### config.mk
export PLATFORM = ihp-sg13g2
export DESIGN_NAME = display_mux
export DESIGN_NICKNAME = d
export VERILOG_FILES = /design/src/rtl/display_pkg.sv /design/src/rtl/div10_serial.sv /design/src/rtl/display_mux.sv
export SDC_FILE = /design/constraint.sdc
export NUM_CORES = 1
export LEC_CHECK = 0
export BUFFER_PORTS_ARGS = -buffer_cell sg13g2_buf_2
export CAP_MARGIN = 5
export CORE_ASPECT_RATIO = 1.25
export CORE_MARGIN = 20
export CORE_UTILIZATION = 35
export CTS_CLUSTER_DIAMETER = 120
export DETAILED_ROUTE_END_ITERATION = 8
export PLACE_DENSITY = 0.53
export SLEW_MARGIN = 20
export SYNTH_ARGS = -nofsm -noshare
export SYNTH_HDL_FRONTEND = slang
export SYNTH_SLANG_ARGS = --single-unit
### constraint.sdc
create_clock -name mclk -period 1.9 [get_ports mclk]
set_input_delay 0.095 -clock mclk [delete_from_list [all_inputs] [get_ports mclk]]
set_output_delay 0.095 -clock mclk [all_outputs]
set_load 0.005 [all_outputs]
### src/rtl/display_pkg.sv
// Shared types and constants for the multiplexed seven-segment driver.
package display_pkg;

  localparam logic [6:0] SEG_BLANK = 7'h7F;
  localparam logic [6:0] SEG_DASH  = 7'h3F;

  typedef enum logic [1:0] {
    LATCH,
    DIV,
    COMMIT
  } conv_state_t;

  // Active-low {g,f,e,d,c,b,a} pattern for one decimal digit; 10..15 never occur
  function automatic logic [6:0] seg_encode(input logic [3:0] d);
    logic [6:0] pat;
    case (d)
      4'd0:    pat = 7'h40;
      4'd1:    pat = 7'h79;
      4'd2:    pat = 7'h24;
      4'd3:    pat = 7'h30;
      4'd4:    pat = 7'h19;
      4'd5:    pat = 7'h12;
      4'd6:    pat = 7'h02;
      4'd7:    pat = 7'h78;
      4'd8:    pat = 7'h00;
      4'd9:    pat = 7'h10;
      default: pat = SEG_BLANK;
    endcase
    return pat;
  endfunction

endpackage

### src/rtl/div10_serial.sv
// One-bit-per-cycle restoring divide-by-10 step. After W shifts the
// remainder is the next decimal digit and work holds the quotient.
module div10_serial
  import display_pkg::*;
#(
  parameter int W = 14
) (
  input  logic         clk,
  input  logic         rst,
  input  logic         load,
  input  logic         shift,
  input  logic         digit_end,
  input  logic [W-1:0] din,
  output logic [W-1:0] quotient,
  output logic [3:0]   rem_next
);

  logic [W-1:0] work;
  logic [3:0]   r;
  logic [4:0]   t;
  logic         ge10;

  // Trial subtraction of 10 from the remainder with the next dividend bit appended
  always_comb begin
    t        = {r, work[W-1]};
    ge10     = (t >= 5'd10);
    rem_next = ge10 ? 4'(t - 5'd10) : t[3:0];
  end

  // Work/remainder registers; remainder restarts from zero at each digit boundary
  always_ff @(posedge clk) begin
    if (rst) begin
      work <= '0;
      r    <= '0;
    end else if (load) begin
      work <= din;
      r    <= '0;
    end else if (shift) begin
      work <= {work[W-2:0], ge10};
      r    <= digit_end ? 4'd0 : rem_next;
    end
  end

  assign quotient = work;

endmodule

### src/rtl/display_mux.sv
// Multiplexed common-anode seven-segment driver with serial binary-to-BCD
// conversion, overflow dashes, per-digit decimal points and blanking guard
// bands. Optional leading-zero blanking is enabled by defining DISPLAY_LZB_EN.
module display_mux
  import display_pkg::*;
#(
  parameter int N_DIGITS     = 4,
  parameter int W            = 14,
  parameter int SLOT_CYCLES  = 1000,
  parameter int BLANK_CYCLES = 100
) (
  input  logic                mclk,
  input  logic                rst,
  input  logic [W-1:0]        number,
  input  logic [N_DIGITS-1:0] dp_mask,
  output logic [6:0]          seg,
  output logic [N_DIGITS-1:0] an,
  output logic                dp,
  output logic                conv_done,
  output logic                overflow
);

  localparam int DIG_W  = (N_DIGITS > 1) ? $clog2(N_DIGITS) : 1;
  localparam int BIT_W  = $clog2(W);
  localparam int SLOT_W = $clog2(SLOT_CYCLES + 1);

  conv_state_t state, state_next;
  logic load, shift, commit;
  logic [BIT_W-1:0]  bit_cnt;
  logic [DIG_W-1:0]  digit_cnt;
  logic last_bit, last_digit;
  logic [W-1:0] quotient;
  logic [3:0]   rem_next;
  logic [3:0]   shadow [N_DIGITS];
  logic [3:0]   digits [N_DIGITS];

  logic [SLOT_W-1:0] s;
  logic [DIG_W-1:0]  idx;
  logic              in_window, visible, lead_blank;
  logic [3:0]        cur_digit;
  logic [6:0]          seg_next;
  logic [N_DIGITS-1:0] an_next;
  logic                dp_next;

  assign last_bit   = (bit_cnt == BIT_W'(W - 1));
  assign last_digit = (digit_cnt == DIG_W'(N_DIGITS - 1));

  div10_serial #(.W(W)) u_div (
    .clk       (mclk),
    .rst       (rst),
    .load      (load),
    .shift     (shift),
    .digit_end (last_bit),
    .din       (number),
    .quotient  (quotient),
    .rem_next  (rem_next)
  );

  // Conversion state register
  always_ff @(posedge mclk) begin
    if (rst) state <= LATCH;
    else     state <= state_next;
  end

  // LATCH loads the divider, DIV shifts N_DIGITS*W times, COMMIT publishes digits
  always_comb begin
    state_next = state;
    load       = 1'b0;
    shift      = 1'b0;
    commit     = 1'b0;
    unique case (state)
      LATCH: begin
        load       = 1'b1;
        state_next = DIV;
      end
      DIV: begin
        shift = 1'b1;
        if (last_bit && last_digit) state_next = COMMIT;
      end
      COMMIT: begin
        commit     = 1'b1;
        state_next = LATCH;
      end
      default: state_next = LATCH;
    endcase
  end

  // Bit and digit counters for the divide loop, plus shadow capture of each remainder
  always_ff @(posedge mclk) begin
    if (rst || load) begin
      bit_cnt   <= '0;
      digit_cnt <= '0;
      if (rst) shadow <= '{default: '0};
    end else if (shift) begin
      if (last_bit) begin
        bit_cnt           <= '0;
        digit_cnt         <= digit_cnt + 1'b1;
        shadow[digit_cnt] <= rem_next;
      end else begin
        bit_cnt <= bit_cnt + 1'b1;
      end
    end
  end

  // Committed digit set, overflow flag and completion pulse
  always_ff @(posedge mclk) begin
    if (rst) begin
      digits    <= '{default: '0};
      overflow  <= 1'b0;
      conv_done <= 1'b0;
    end else begin
      conv_done <= commit;
      if (commit) begin
        digits   <= shadow;
        overflow <= |quotient;
      end
    end
  end

  // Slot counter and digit index for the scan
  always_ff @(posedge mclk) begin
    if (rst) begin
      s   <= '0;
      idx <= '0;
    end else if (s == SLOT_W'(SLOT_CYCLES - 1)) begin
      s   <= '0;
      idx <= (idx == DIG_W'(N_DIGITS - 1)) ? '0 : idx + 1'b1;
    end else begin
      s <= s + 1'b1;
    end
  end

`ifdef DISPLAY_LZB_EN
  logic [DIG_W-1:0] msd;

  // Most significant nonzero digit; digit 0 is always treated as significant
  always_comb begin
    msd = '0;
    for (int i = 1; i < N_DIGITS; i++) begin
      if (digits[i] != 4'd0) msd = DIG_W'(i);
    end
    lead_blank = !overflow && (idx > msd);
  end
`else
  assign lead_blank = 1'b0;
`endif

  // Next anode/segment/dp pattern from the current slot position and digit
  always_comb begin
    in_window = (s >= SLOT_W'(BLANK_CYCLES)) &&
                (s < SLOT_W'(SLOT_CYCLES - BLANK_CYCLES));
    visible   = in_window && !lead_blank;
    cur_digit = digits[idx];
    an_next   = '1;
    seg_next  = SEG_BLANK;
    dp_next   = 1'b1;
    if (visible) begin
      an_next[idx] = 1'b0;
      seg_next     = overflow ? SEG_DASH : seg_encode(cur_digit);
      dp_next      = !(dp_mask[idx] && !overflow);
    end
  end

  // Registered pin drivers
  always_ff @(posedge mclk) begin
    if (rst) begin
      an  <= '1;
      seg <= SEG_BLANK;
      dp  <= 1'b1;
    end else begin
      an  <= an_next;
      seg <= seg_next;
      dp  <= dp_next;
    end
  end

endmodule

==> summary.md, run 1 <==
| Metric | Value |
|---|---|
| Outcome | `finished, violations left` |
| Failing checks | `fanout limit` |
| Hold Crit Class | `input port to flop` |
| TritonCTS clock tree | `done` |
| Post-synth top area share | `55.0%` |
| Gates resized, CTS repair | `0` |
| Top Ports | `34` |
| Vias per cell | `5.27` |
| Number of max-cap violations | `0` |
| Clock insertion delay at the later pin of the skew report | `0.30 ns` |
| Worst-case reg-to-reg path depth | `5` |
| Final setup TNS | `0 ns` |
| Crit. Startpoint | `idx[0]` |
| Period utilization | `68.7%` |
| Hpwl dp | `9100 µm` |
| Via count | `3140` |
| Metal4 WL post-DR | `73 µm` |
| R2R Path Start | `idx[0]` |
| Reg clk slew, reported paths | `0.03 ns` |
| Wl on Metal2 | `6670 µm` |
| Port-buffer cells | `33` |
| Syn_area_per_cell | `16.9 µm²` |
| Grt Metal3 use | `7.77%` |
| Startpoint class of the critical path | `flop` |
| Iter 0 DRT Violations | `140` |
| Overall Power | `4360 µW` |
| Worst hold slack | `0.0574 ns` |
| Power Internal | `3710 µW` |
| Root Buffer | `buf_8` |
| Final Skew | `0.00995 ns` |
| Number of global-route vias before repair | `3310` |
| Switching share of power | `14.9%` |
| DRT Wirelength | `11800 µm` |
| Worst r2r dst | `seg[3]` |
| Clock power frac | `42.3%` |
| Routability Congestion | `0.499` |
| Netlist cell types | `34` |
| Period minus WS final | `1.31 ns` |
| DR pass1 iterations | `4` |
| Core Footprint | `0.0207 mm²` |
| Full die area | `0.0348 mm²` |
| Largest cells by area after synthesis | `dfrbpq_1 55%, a21oi_1 7.6%, nand2_1 7.5%, nor2_1 5.3%, mux4_1 2.5%` |
| Chip height | `204 µm` |
| H-Tree Level Count | `4` |
| Max-fanout violation count | `1` |
| Hold Fails Final Rpt | `0` |
| Wirelength per Cell | `19.8 µm` |
| Sink Count | `84` |
| GR peak layer | `Metal2` |
| Die Wd | `171 µm` |
| Drc violations | `0` |
| Net Sw Power | `651 µW` |
| Fmax | `0.766 GHz` |
| Setup Buffers After CTS | `0` |
| Worst R2R Setup Slack | `0.59 ns` |
| Global Route Usage Sum | `4.91%` |
| Leak Pwr | `0.752 µW` |
| PD cells | `474 mW/mm²` |
| Combinational Power Share | `2.5%` |
| Slew @ Worst Pin | `0.357 ns` |
| Slew Limit Fails | `0` |
| Most instantiated cells after synthesis | `84 x dfrbpq_1, 77 x nand2_1, 63 x a21oi_1` |
| Count leader, synth | `dfrbpq_1` |
| Mapped cell area | `0.00749 mm²` |
| Grt ovf | `0` |
| Metal4 Use GR | `0%` |
| Slew margin rel. | `85.8%` |
| Number of buffers created by CTS | `17` |
| Sequential element share of the synthesized area | `55.0%` |
| Post-CTS Hold Fix Bufs | `1` |
| First-pass GRT wire length | `19500 µm` |
| Cell count after synthesis | `443` |
| Crit path max fanout | `8` |
| Synth Flop Type | `dfrbpq_1` |
| Worst path arrival time | `1.47 ns` |
| Final setup viols | `0` |
| Rows | `42` |
| Worst setup endpoint | `seg[3]` |
| Synth Warn # | `1` |
| Flop pwr share | `55.1%` |
| Clock Path Buffers | `2` |
| # Taps | `0` |
| Initial core utilization | `36.1%` |
| Nets | `606` |
| Metal3 wire length | `5070 µm` |
| Area growth syn-to-layout | `22.9%` |
| DRT antenna net count | `0` |
| Antenna cells | `0` |
| Crit path kind | `flop to flop` |
| Crit end category | `flop` |
| Post-synth top area cell | `dfrbpq_1` |
| Required @ worst endpoint | `2.07 ns` |
| RSZ-0062 raised after global routing | `false` |
| Initial antenna violation count | `0` |
| Pin count of the biggest net entering global routing | `17` |
| Share of cells above drive strength 1 | `9.06%` |
| #FFs+latches synth | `84` |
| Worst VDD drop | `0.00514 V` |
| GR Util Metal2 | `12.3%` |
worst min-delay path by stage:
stage,start,endpoint,depth (start not counted)
finish,number[7],u_div.quotient[7],5
global placement,shadow[2],digits[2],2
global route,number[4],u_div.quotient[4],5
detailed placement,shadow[11],digits[11],2
CTS,number[10],u_div.quotient[10],5
floorplan,an[0],an[0],0
critical path, stage by stage, from the launching register on:
cell	delay (ns)
dfrbpq_1	0.26
buf_1	0.24
mux4_1	0.37
nor2b_1	0.13
a22oi_1	0.10
nand3_1	0.08
placed cells by master (no fill, tap or decap), types with 2 or more instances in the layout:
| cell | n |
|---|---|
| o21ai_1 | 20 |
| buf_2 | 33 |
| nand4_1 | 4 |
| or3_1 | 2 |
| or4_1 | 2 |
| xor2_1 | 7 |
| nand2_1 | 77 |
| nand2b_1 | 4 |
| nand3b_1 | 6 |
| a21oi_1 | 63 |
| nor4_1 | 4 |
| a21o_1 | 2 |
| buf_1 | 32 |
| mux2_1 | 5 |
| nor2_1 | 55 |
| a22oi_1 | 5 |
| tiehi | 84 |
| inv_1 | 19 |
| buf_16 | 16 |
| nand3_1 | 8 |
| nor2b_1 | 18 |
| dfrbpq_1 | 84 |
| and2_1 | 5 |
| mux4_1 | 5 |
| nor3_1 | 16 |
| or2_1 | 6 |
| xnor2_1 | 7 |
power groups by stage:
stage / Sequential [µW] / Combinational [µW] / Clock [µW]
detailed placement: 2420 / 107 / 0
CTS: 2400 / 109 / 1900
global route: 2400 / 127 / 1970
finish: 2400 / 110 / 1850
global placement: 2420 / 107 / 0
floorplan: 2420 / 77.4 / 0
cell type report:
cell class | instances | area (µm²)
fillers | 1297 | 11500
repair buffers | 66 | 548
tie cells | 84 | 610
multi-input cells | 325 | 3070
inverters | 8 | 45.4
clock buffers | 17 | 749
flip-flops and latches | 84 | 4120
clock inverters | 12 | 65.3
stage by stage:
step | utilization (%) | instances | area (µm²) | setup slack (ns)
global placement | 40.4 | 566 | 8370 | 0.639
global route | 44.4 | 596 | 9200 | 0.487
detailed placement | 40.4 | 566 | 8370 | 0.595
finish | 44.4 | 596 | 9200 | 0.595
CTS | 44.4 | 596 | 9200 | 0.593
floorplan | - | 526 | 8090 | 0.808
cell families (layout without fill, tap and decap cells):
| group | count (synthesis) | after routing | share of synthesized area [%] |
|---|---|---|---|
| mux | 10 | 10 | 3.76 |
| xor+xnor | 14 | 14 | 2.71 |
| compound gates | 90 | 90 | 11.1 |
| other cells | 1 | 84 | 0.0969 |
| flops | 84 | 84 | 55.0 |
| simple gates | 211 | 211 | 23.4 |
| buf+inv | 33 | 103 | 3.93 |
layer usage:
layer / vias to the layer above / share of wire [%]
Metal1: 1783 / -
Metal2: 1335 / 56
Metal3: 22 / 43
Metal4: 0 / 0.62
Metal5: - / 0
sequential cells by signal, summed over array words and instances (netlist names):
name and flops:
dp 1, seg 7, bit_cnt 4, an 4, digit_cnt 2, u_div.r 4, u_div.quotient 14, digits 16
s 10, state 2, overflow 1, idx 2, shadow 16, conv_done 1
No activity file was read; power rests on OpenSTA's default activity.
==> run 2: changes to the inputs <==
Settings changed: PLACE_DENSITY 0.53 to 0.55.
Clock period 1.9 ns to 1.15 ns, I/O delays scaled along.
==> run 2 against run 1 <==
Against the previous run: the run still ends with fanout limit unresolved; via count rose by 4.6%; cell area grew 3.0%; non-clock buffer count grew 28; cell count rose by 4.7%; clock power up 65%; register-to-register slack worse by 0.58 ns; count of clock-buffer cells in the layout did not move; first-iteration DRC count shrank 15%; critical path depth grew 2; combinational power is 75% higher; flip-flop and latch count stayed put; sequential share of layout area down 1.2 points; critical endpoint is now shadow[3].
==> summary.md, run 2 (synthesized netlist as in run 1, its figures left out) <==
| Metric | Value |
|---|---|
| Outcome | `finished, violations left` |
| Failing checks | `fanout limit` |
| Crit path kind | `flop to flop` |
| Clock insertion delay at the later pin of the skew report | `0.30 ns (about the same)` |
| H-Tree Level Count | `4 (unchanged)` |
| Grt ovf | `0 (unchanged)` |
| Fmax | `0.879 GHz (+15%)` |
| Most common cell after layout, fill and taps aside | `tiehi` |
| Period minus WS final | `1.14 ns (-0.168 ns)` |
| Crit path max fanout | `6 (-2)` |
| DR pass1 iterations | `4 (unchanged)` |
| Full die area | `0.0348 mm² (unchanged)` |
| Drc violations | `0 (unchanged)` |
| Post-CTS Hold Fix Bufs | `0 (-1)` |
| Net Sw Power | `1090 µW (+67%)` |
| Final Skew | `0.00353 ns (-0.00642 ns)` |
| Placed cells | `585 (+3.4%)` |
| Clock power frac | `42.4% (about the same)` |
| Number of global-route vias before repair | `3308 (-0.060%)` |
| Clock Path Buffers | `2 (unchanged)` |
| Hold Crit Class | `input port to flop` |
| Chip height | `204 µm (unchanged)` |
| Required @ worst endpoint | `1.31 ns (-0.76 ns)` |
| Core Footprint | `0.0207 mm² (unchanged)` |
| DRT Wirelength | `12200 µm (+3.7%)` |
| Reg clk slew, reported paths | `0.03 ns (about the same)` |
| # Taps | `0 (unchanged)` |
| Rows | `42 (unchanged)` |
| DRT antenna net count | `0 (unchanged)` |
| Leak Pwr | `0.740 µW (-1.6%)` |
| Wirelength per Cell | `19.6 µm (-0.97%)` |
| Grt Metal3 use | `7.36% (-0.42 points)` |
| Metal3 wire length | `5030 µm (-0.77%)` |
| Top Ports | `34 (unchanged)` |
| Vias per cell | `5.26 (about the same)` |
| Slew @ Worst Pin | `0.334 ns (-0.0229 ns)` |
| PD cells | `762 mW/mm² (+61%)` |
| Sink Count | `84 (unchanged)` |
| Overall Power | `7220 µW (+66%)` |
| Hold Fails Final Rpt | `0 (unchanged)` |
| Post-route insts no fill | `624 (+4.7%)` |
| Antenna cells | `0 (unchanged)` |
| Wl on Metal2 | `7120 µm (+6.8%)` |
| Power Internal | `6130 µW (+65%)` |
| GR peak layer | `Metal2` |
| Number of max-cap violations | `0 (unchanged)` |
| Initial antenna violation count | `0 (unchanged)` |
| Hpwl dp | `9340 µm (+2.6%)` |
| Pin count of the biggest net entering global routing | `17 (unchanged)` |
| Slew margin rel. | `86.7% (+0.91 points)` |
| Share of cells above drive strength 1 | `11.4% (+2.3 points)` |
| Root Buffer | `buf_8` |
| Startpoint class of the critical path | `flop` |
| Initial core utilization | `36.1% (unchanged)` |
| Die Wd | `171 µm (unchanged)` |
| Period utilization | `98.9% (+30 points)` |
| Metal4 WL post-DR | `95 µm (+30%)` |
| Slew Limit Fails | `0 (unchanged)` |
| Number of buffers created by CTS | `17 (unchanged)` |
| First-pass GRT wire length | `20100 µm (+3.1%)` |
| Combinational Power Share | `2.7% (+0.2 points)` |
| Global Route Usage Sum | `5.05% (+0.14 points)` |
| Most frequent cells in the layout | `84 x tiehi, 81 x dfrbpq_1, 76 x nand2_1` |
| Metal4 Use GR | `0% (unchanged)` |
| Final Cell Area | `0.00948 mm² (+3.0%)` |
| Flop pwr share | `55.0% (about the same)` |
| Crit end category | `flop` |
| Final setup viols | `0 (unchanged)` |
| Nets | `634 (+4.6%)` |
| Routability Congestion | `0.497 (-0.36%)` |
| Port-buffer cells | `33 (unchanged)` |
| Worst path arrival time | `1.30 ns (-0.17 ns)` |
| Fillcell total | `1284 (-1.0%)` |
| Via count | `3285 (+4.6%)` |
| Area growth syn-to-layout | `26.6%` |
| Iter 0 DRT Violations | `119 (-15%)` |
| GR Util Metal2 | `13.5% (+1.2 points)` |
| RSZ-0062 raised after global routing | `true` |
| TritonCTS clock tree | `done` |
| Switching share of power | `15.1% (+0.14 points)` |
| DP Area | `0.00856 mm² (+2.2%)` |
| Worst VDD drop | `0.00984 V (+91%)` |
| Max-fanout violation count | `1 (unchanged)` |
## run 2: changes by cell type in the layout (fill, tap and decap cells not counted), moves of 2 or more
cell / before / now
dfrbpq_1: 84 / 81
dfrbpq_2: 0 / 3
buf_2: 33 / 40
buf_1: 32 / 51
buf_8: 1 / 3
## run 2: power by group through the flow
stage / combinational [µW] / clock, µW / sequential (µW)
final: 193 / 3060 / 3970
after floorplan: 128 / 0 / 4000
after CTS: 188 / 3120 / 3970
after global placement: 185 / 0 / 4000
after detailed placement: 186 / 0 / 4000
after global routing: 224 / 3240 / 3970
## run 2: metrics by stage
stage / hold WS (ns) / utilization, % / setup TNS [ns] / worst slack [ns]
after floorplan: 0.213 / - / 0 / 0.0580
after global routing: 0.0236 / 45.7 / -0.190 / -0.0537
after global placement: 0.281 / 41.3 / 0 / 0.00247
after detailed placement: 0.280 / 41.3 / -0.0446 / -0.0229
after CTS: 0.00428 / 45.4 / 0 / 0.0264
final: 0.0205 / 45.7 / 0 / 0.0124
## run 2: cell type report
class	instances	area (µm²)	area share, %
sequential	84	4120	43.5
multi-input combinational	325	3100	32.7
timing repair buffer	94	795	8.38
clock buffer	17	749	7.90
tie	84	610	6.43
clock inverter	12	65.3	0.689
inverter	8	45.4	0.478
## run 2: per-layer routing
layer / up-vias / part of all wire, %
Metal1: 1837 / -
Metal2: 1431 / 58
Metal3: 17 / 41
Metal4: 0 / 0.78
Metal5: - / 0
## run 2: path summary, 6_finish.rpt
check | from | to | slack [ns] | cells past startpoint
max | bit_cnt[1] | shadow[3] | 0.01 | 7
min | number[7] | u_div.quotient[7] | 0.02 | 5
max reg2reg | bit_cnt[1] | shadow[3] | 0.01 | 7
min reg2reg | shadow[10] | digits[10] | 0.29 | 2
## run 2: critical path, cell delays in order (launching register included)
cell      delay [ns]
dfrbpq_2        0.19
nand2b_2        0.12
nor4_2          0.21
o21ai_1         0.13
buf_2           0.13
buf_1           0.08
nor2b_1         0.07
nor3_1          0.08
## run 2: repair_timing
action,in CTS,in global routing
gates resized for setup,1,6
pin swaps,1,4
setup endpoints to repair,4,18
setup buffers,2,8
==> run 3: changes to the inputs <==
Settings changed: ABC_CLOCK_PERIOD_IN_PS set to 1050, PLACE_DENSITY 0.55 to 0.51.
Clock period 1.15 ns to 1.05 ns, I/O delays scaled along.
==> run 3 against run 2 <==
Against the previous run: the flow finishes with violations (fanout limit, setup timing); combinational power increased by 27%; via count increased by 5.6%; critical path depth stayed put; global-route usage is 0.27 points higher; setup slack lost 0.027 ns; wire length is 7.1% higher.
==> summary.md, run 3 (synthesized netlist as in run 1, its figures left out) <==
| Metric | Value |
|---|---|
| Crit path kind | `flop to flop` |
| Initial core utilization | `36.1% (unchanged)` |
| Required @ worst endpoint | `1.22 ns (-0.09 ns)` |
| Vias per cell | `5.22 (-0.79%)` |
| Most common cell after layout, fill and taps aside | `tiehi` |
| Reg clk slew, reported paths | `0.03 ns (about the same)` |
| Core Footprint | `0.0207 mm² (unchanged)` |
| Hpwl dp | `9820 µm (+5.2%)` |
| Final Skew | `0.00730 ns (+0.00376 ns)` |
| Worst VDD drop | `0.0200 V (+100%)` |
| Top Ports | `34 (unchanged)` |
| H-Tree Level Count | `4 (unchanged)` |
| Wl on Metal2 | `7660 µm (+7.6%)` |
| Crit end category | `flop` |
| PD cells | `800 mW/mm² (+5.1%)` |
| Rows | `42 (unchanged)` |
| Post-route insts no fill | `664 (+6.4%)` |
| Most frequent cells in the layout | `84 x tiehi, 77 x dfrbpq_1, 75 x nand2_1` |
| Sink Count | `84 (unchanged)` |
| Antenna cells | `0 (unchanged)` |
| Outcome | `finished, violations left` |
| Slew Limit Fails | `0 (unchanged)` |
| Max stage delay on crit path | `0.21 ns (about the same)` |
| Root Buffer | `buf_8` |
| Hold Crit Class | `input port to flop` |
| Placed cells | `613 (+4.8%)` |
| Fmax | `0.940 GHz (+6.9%)` |
| DRT antenna net count | `0 (unchanged)` |
| # Taps | `0 (unchanged)` |
| Max-fanout violation count | `1 (unchanged)` |
| Crit path max fanout | `3 (-3)` |
| Full die area | `0.0348 mm² (unchanged)` |
| Die Wd | `171 µm (unchanged)` |
| Leak Pwr | `0.721 µW (-2.6%)` |
| Port-buffer cells | `33 (unchanged)` |
| DP Area | `0.00880 mm² (+2.8%)` |
| Final setup viols | `1 (+1)` |
| Final Cell Area | `0.0100 mm² (+5.7%)` |
| Overall Power | `8020 µW (+11%)` |
| Clock Path Buffers | `2 (unchanged)` |
| Share of cells above drive strength 1 | `16.6% (+5.2 points)` |
| DR pass1 iterations | `4 (unchanged)` |
| Area growth syn-to-layout | `33.8%` |
| Setup WS post-layout | `-0.0142 ns (-0.0266 ns)` |
| Failing checks | `fanout limit, setup timing` |
| Metal4 WL post-DR | `171 µm (+80%)` |
| Routability Congestion | `0.489 (-1.6%)` |
| Wirelength per Cell | `19.8 µm (+0.64%)` |
| Clock insertion delay at the later pin of the skew report | `0.30 ns (about the same)` |
| Slew @ Worst Pin | `0.215 ns (-0.120 ns)` |
| Number of global-route vias before repair | `3534 (+6.8%)` |
| Initial antenna violation count | `0 (unchanged)` |
| DRT Wirelength | `13100 µm (+7.1%)` |
| Slew margin rel. | `91.4% (+4.8 points)` |
| Worst path arrival time | `1.23 ns (-0.07 ns)` |
| Critical path, cell by cell | `buf_8 > nand4_1 > buf_2 > nor3_2 > nand3_1 > xor2_1 > nor2_1` |
| Grt ovf | `0 (unchanged)` |
| Global Route Usage Sum | `5.32% (+0.27 points)` |
| Iter 0 DRT Violations | `160 (+34%)` |
| Period minus WS final | `1.06 ns (-0.0734 ns)` |
| Drc violations | `0 (unchanged)` |
| TritonCTS clock tree | `done` |
| Startpoint class of the critical path | `flop` |
| Hold Fails Final Rpt | `0 (unchanged)` |
| Slowest CP cell | `dfrbpq_2` |
| RSZ-0062 raised after global routing | `true` |
| Metal3 wire length | `5280 µm (+4.9%)` |
| Number of buffers created by CTS | `17 (unchanged)` |
| Via count | `3468 (+5.6%)` |
| Pin count of the biggest net entering global routing | `17 (unchanged)` |
| Number of max-cap violations | `0 (unchanged)` |
| Chip height | `204 µm (unchanged)` |
| Period utilization | `101% (+2.4 points)` |
| First-pass GRT wire length | `21100 µm (+5.0%)` |
| Nets | `671 (+5.8%)` |
run 3: cell count changes in the layout (fill, tap and decap cells not counted), moves of 4 or more:
cell	change
dfrbpq_1	-4
buf_8	+5
dlygate4sd3_1	+7
buf_2	+17
nor2b_2	+4
nor2b_1	-4
buf_1	+9
dfrbpq_2	+4
run 3: area by class of cell:
type | instances | area (µm²)
multi-input combinational | 325 | 3140
tie | 84 | 610
fill | 1245 | 10700
inverter | 8 | 45.4
clock inverter | 12 | 65.3
sequential | 84 | 4130
clock buffer | 20 | 771
timing repair buffer | 131 | 1250
run 3: path summary, 6_finish.rpt:
check,start,endpoint,slack [ns],depth (start not counted)
setup / recovery,s[2],s[9],-0.01,7
hold / removal,number[2],u_div.quotient[2],0.02,5
setup reg to reg,s[2],s[9],-0.01,7
hold reg to reg,shadow[12],digits[12],0.29,2
run 3: power by group:
group / switching [µW] / internal, µW
Sequential: 22.7 / 4320
Combinational: 138 / 107
Clock: 1080 / 2350
run 3: routing by layer:
metal | track usage [%] | share of wire, %
Metal4 | 0 | 1.3
Metal2 | 13.9 | 58
Metal3 | 8.01 | 40
Metal5 | 0 | 0
run 3: critical path, delay by kind of cell (launching register included):
kind                      cells  cell delay [ns]
buffers and inverters         2             0.19
and+or+nand+nor               4             0.41
DFF                           1             0.21
xor gates and xnor gates      1             0.13
run 3: metrics by stage:
step	hold WS, ns	setup WS [ns]	TNS (ns)	utilization (%)
after global routing	0.0142	-0.0797	-0.481	48.3
after detailed placement	0.276	0.00762	0	42.5
final	0.0161	-0.0142	-0.0142	48.3
after global placement	0.277	0.0125	0	42.5
after CTS	0.00197	0.00186	0	47.2
after floorplan	0.208	0.00850	0	-
run 3: what timing repair did:
| item | CTS | global route |
|---|---|---|
| pin swaps | 1 | 13 |
| hold endpoints to repair | 7 | 0 |
| resized for setup | 2 | 42 |
| hold buffers | 7 | 0 |
| setup buffers | 2 | 10 |
| setup endpoints to repair | 3 | 51 |
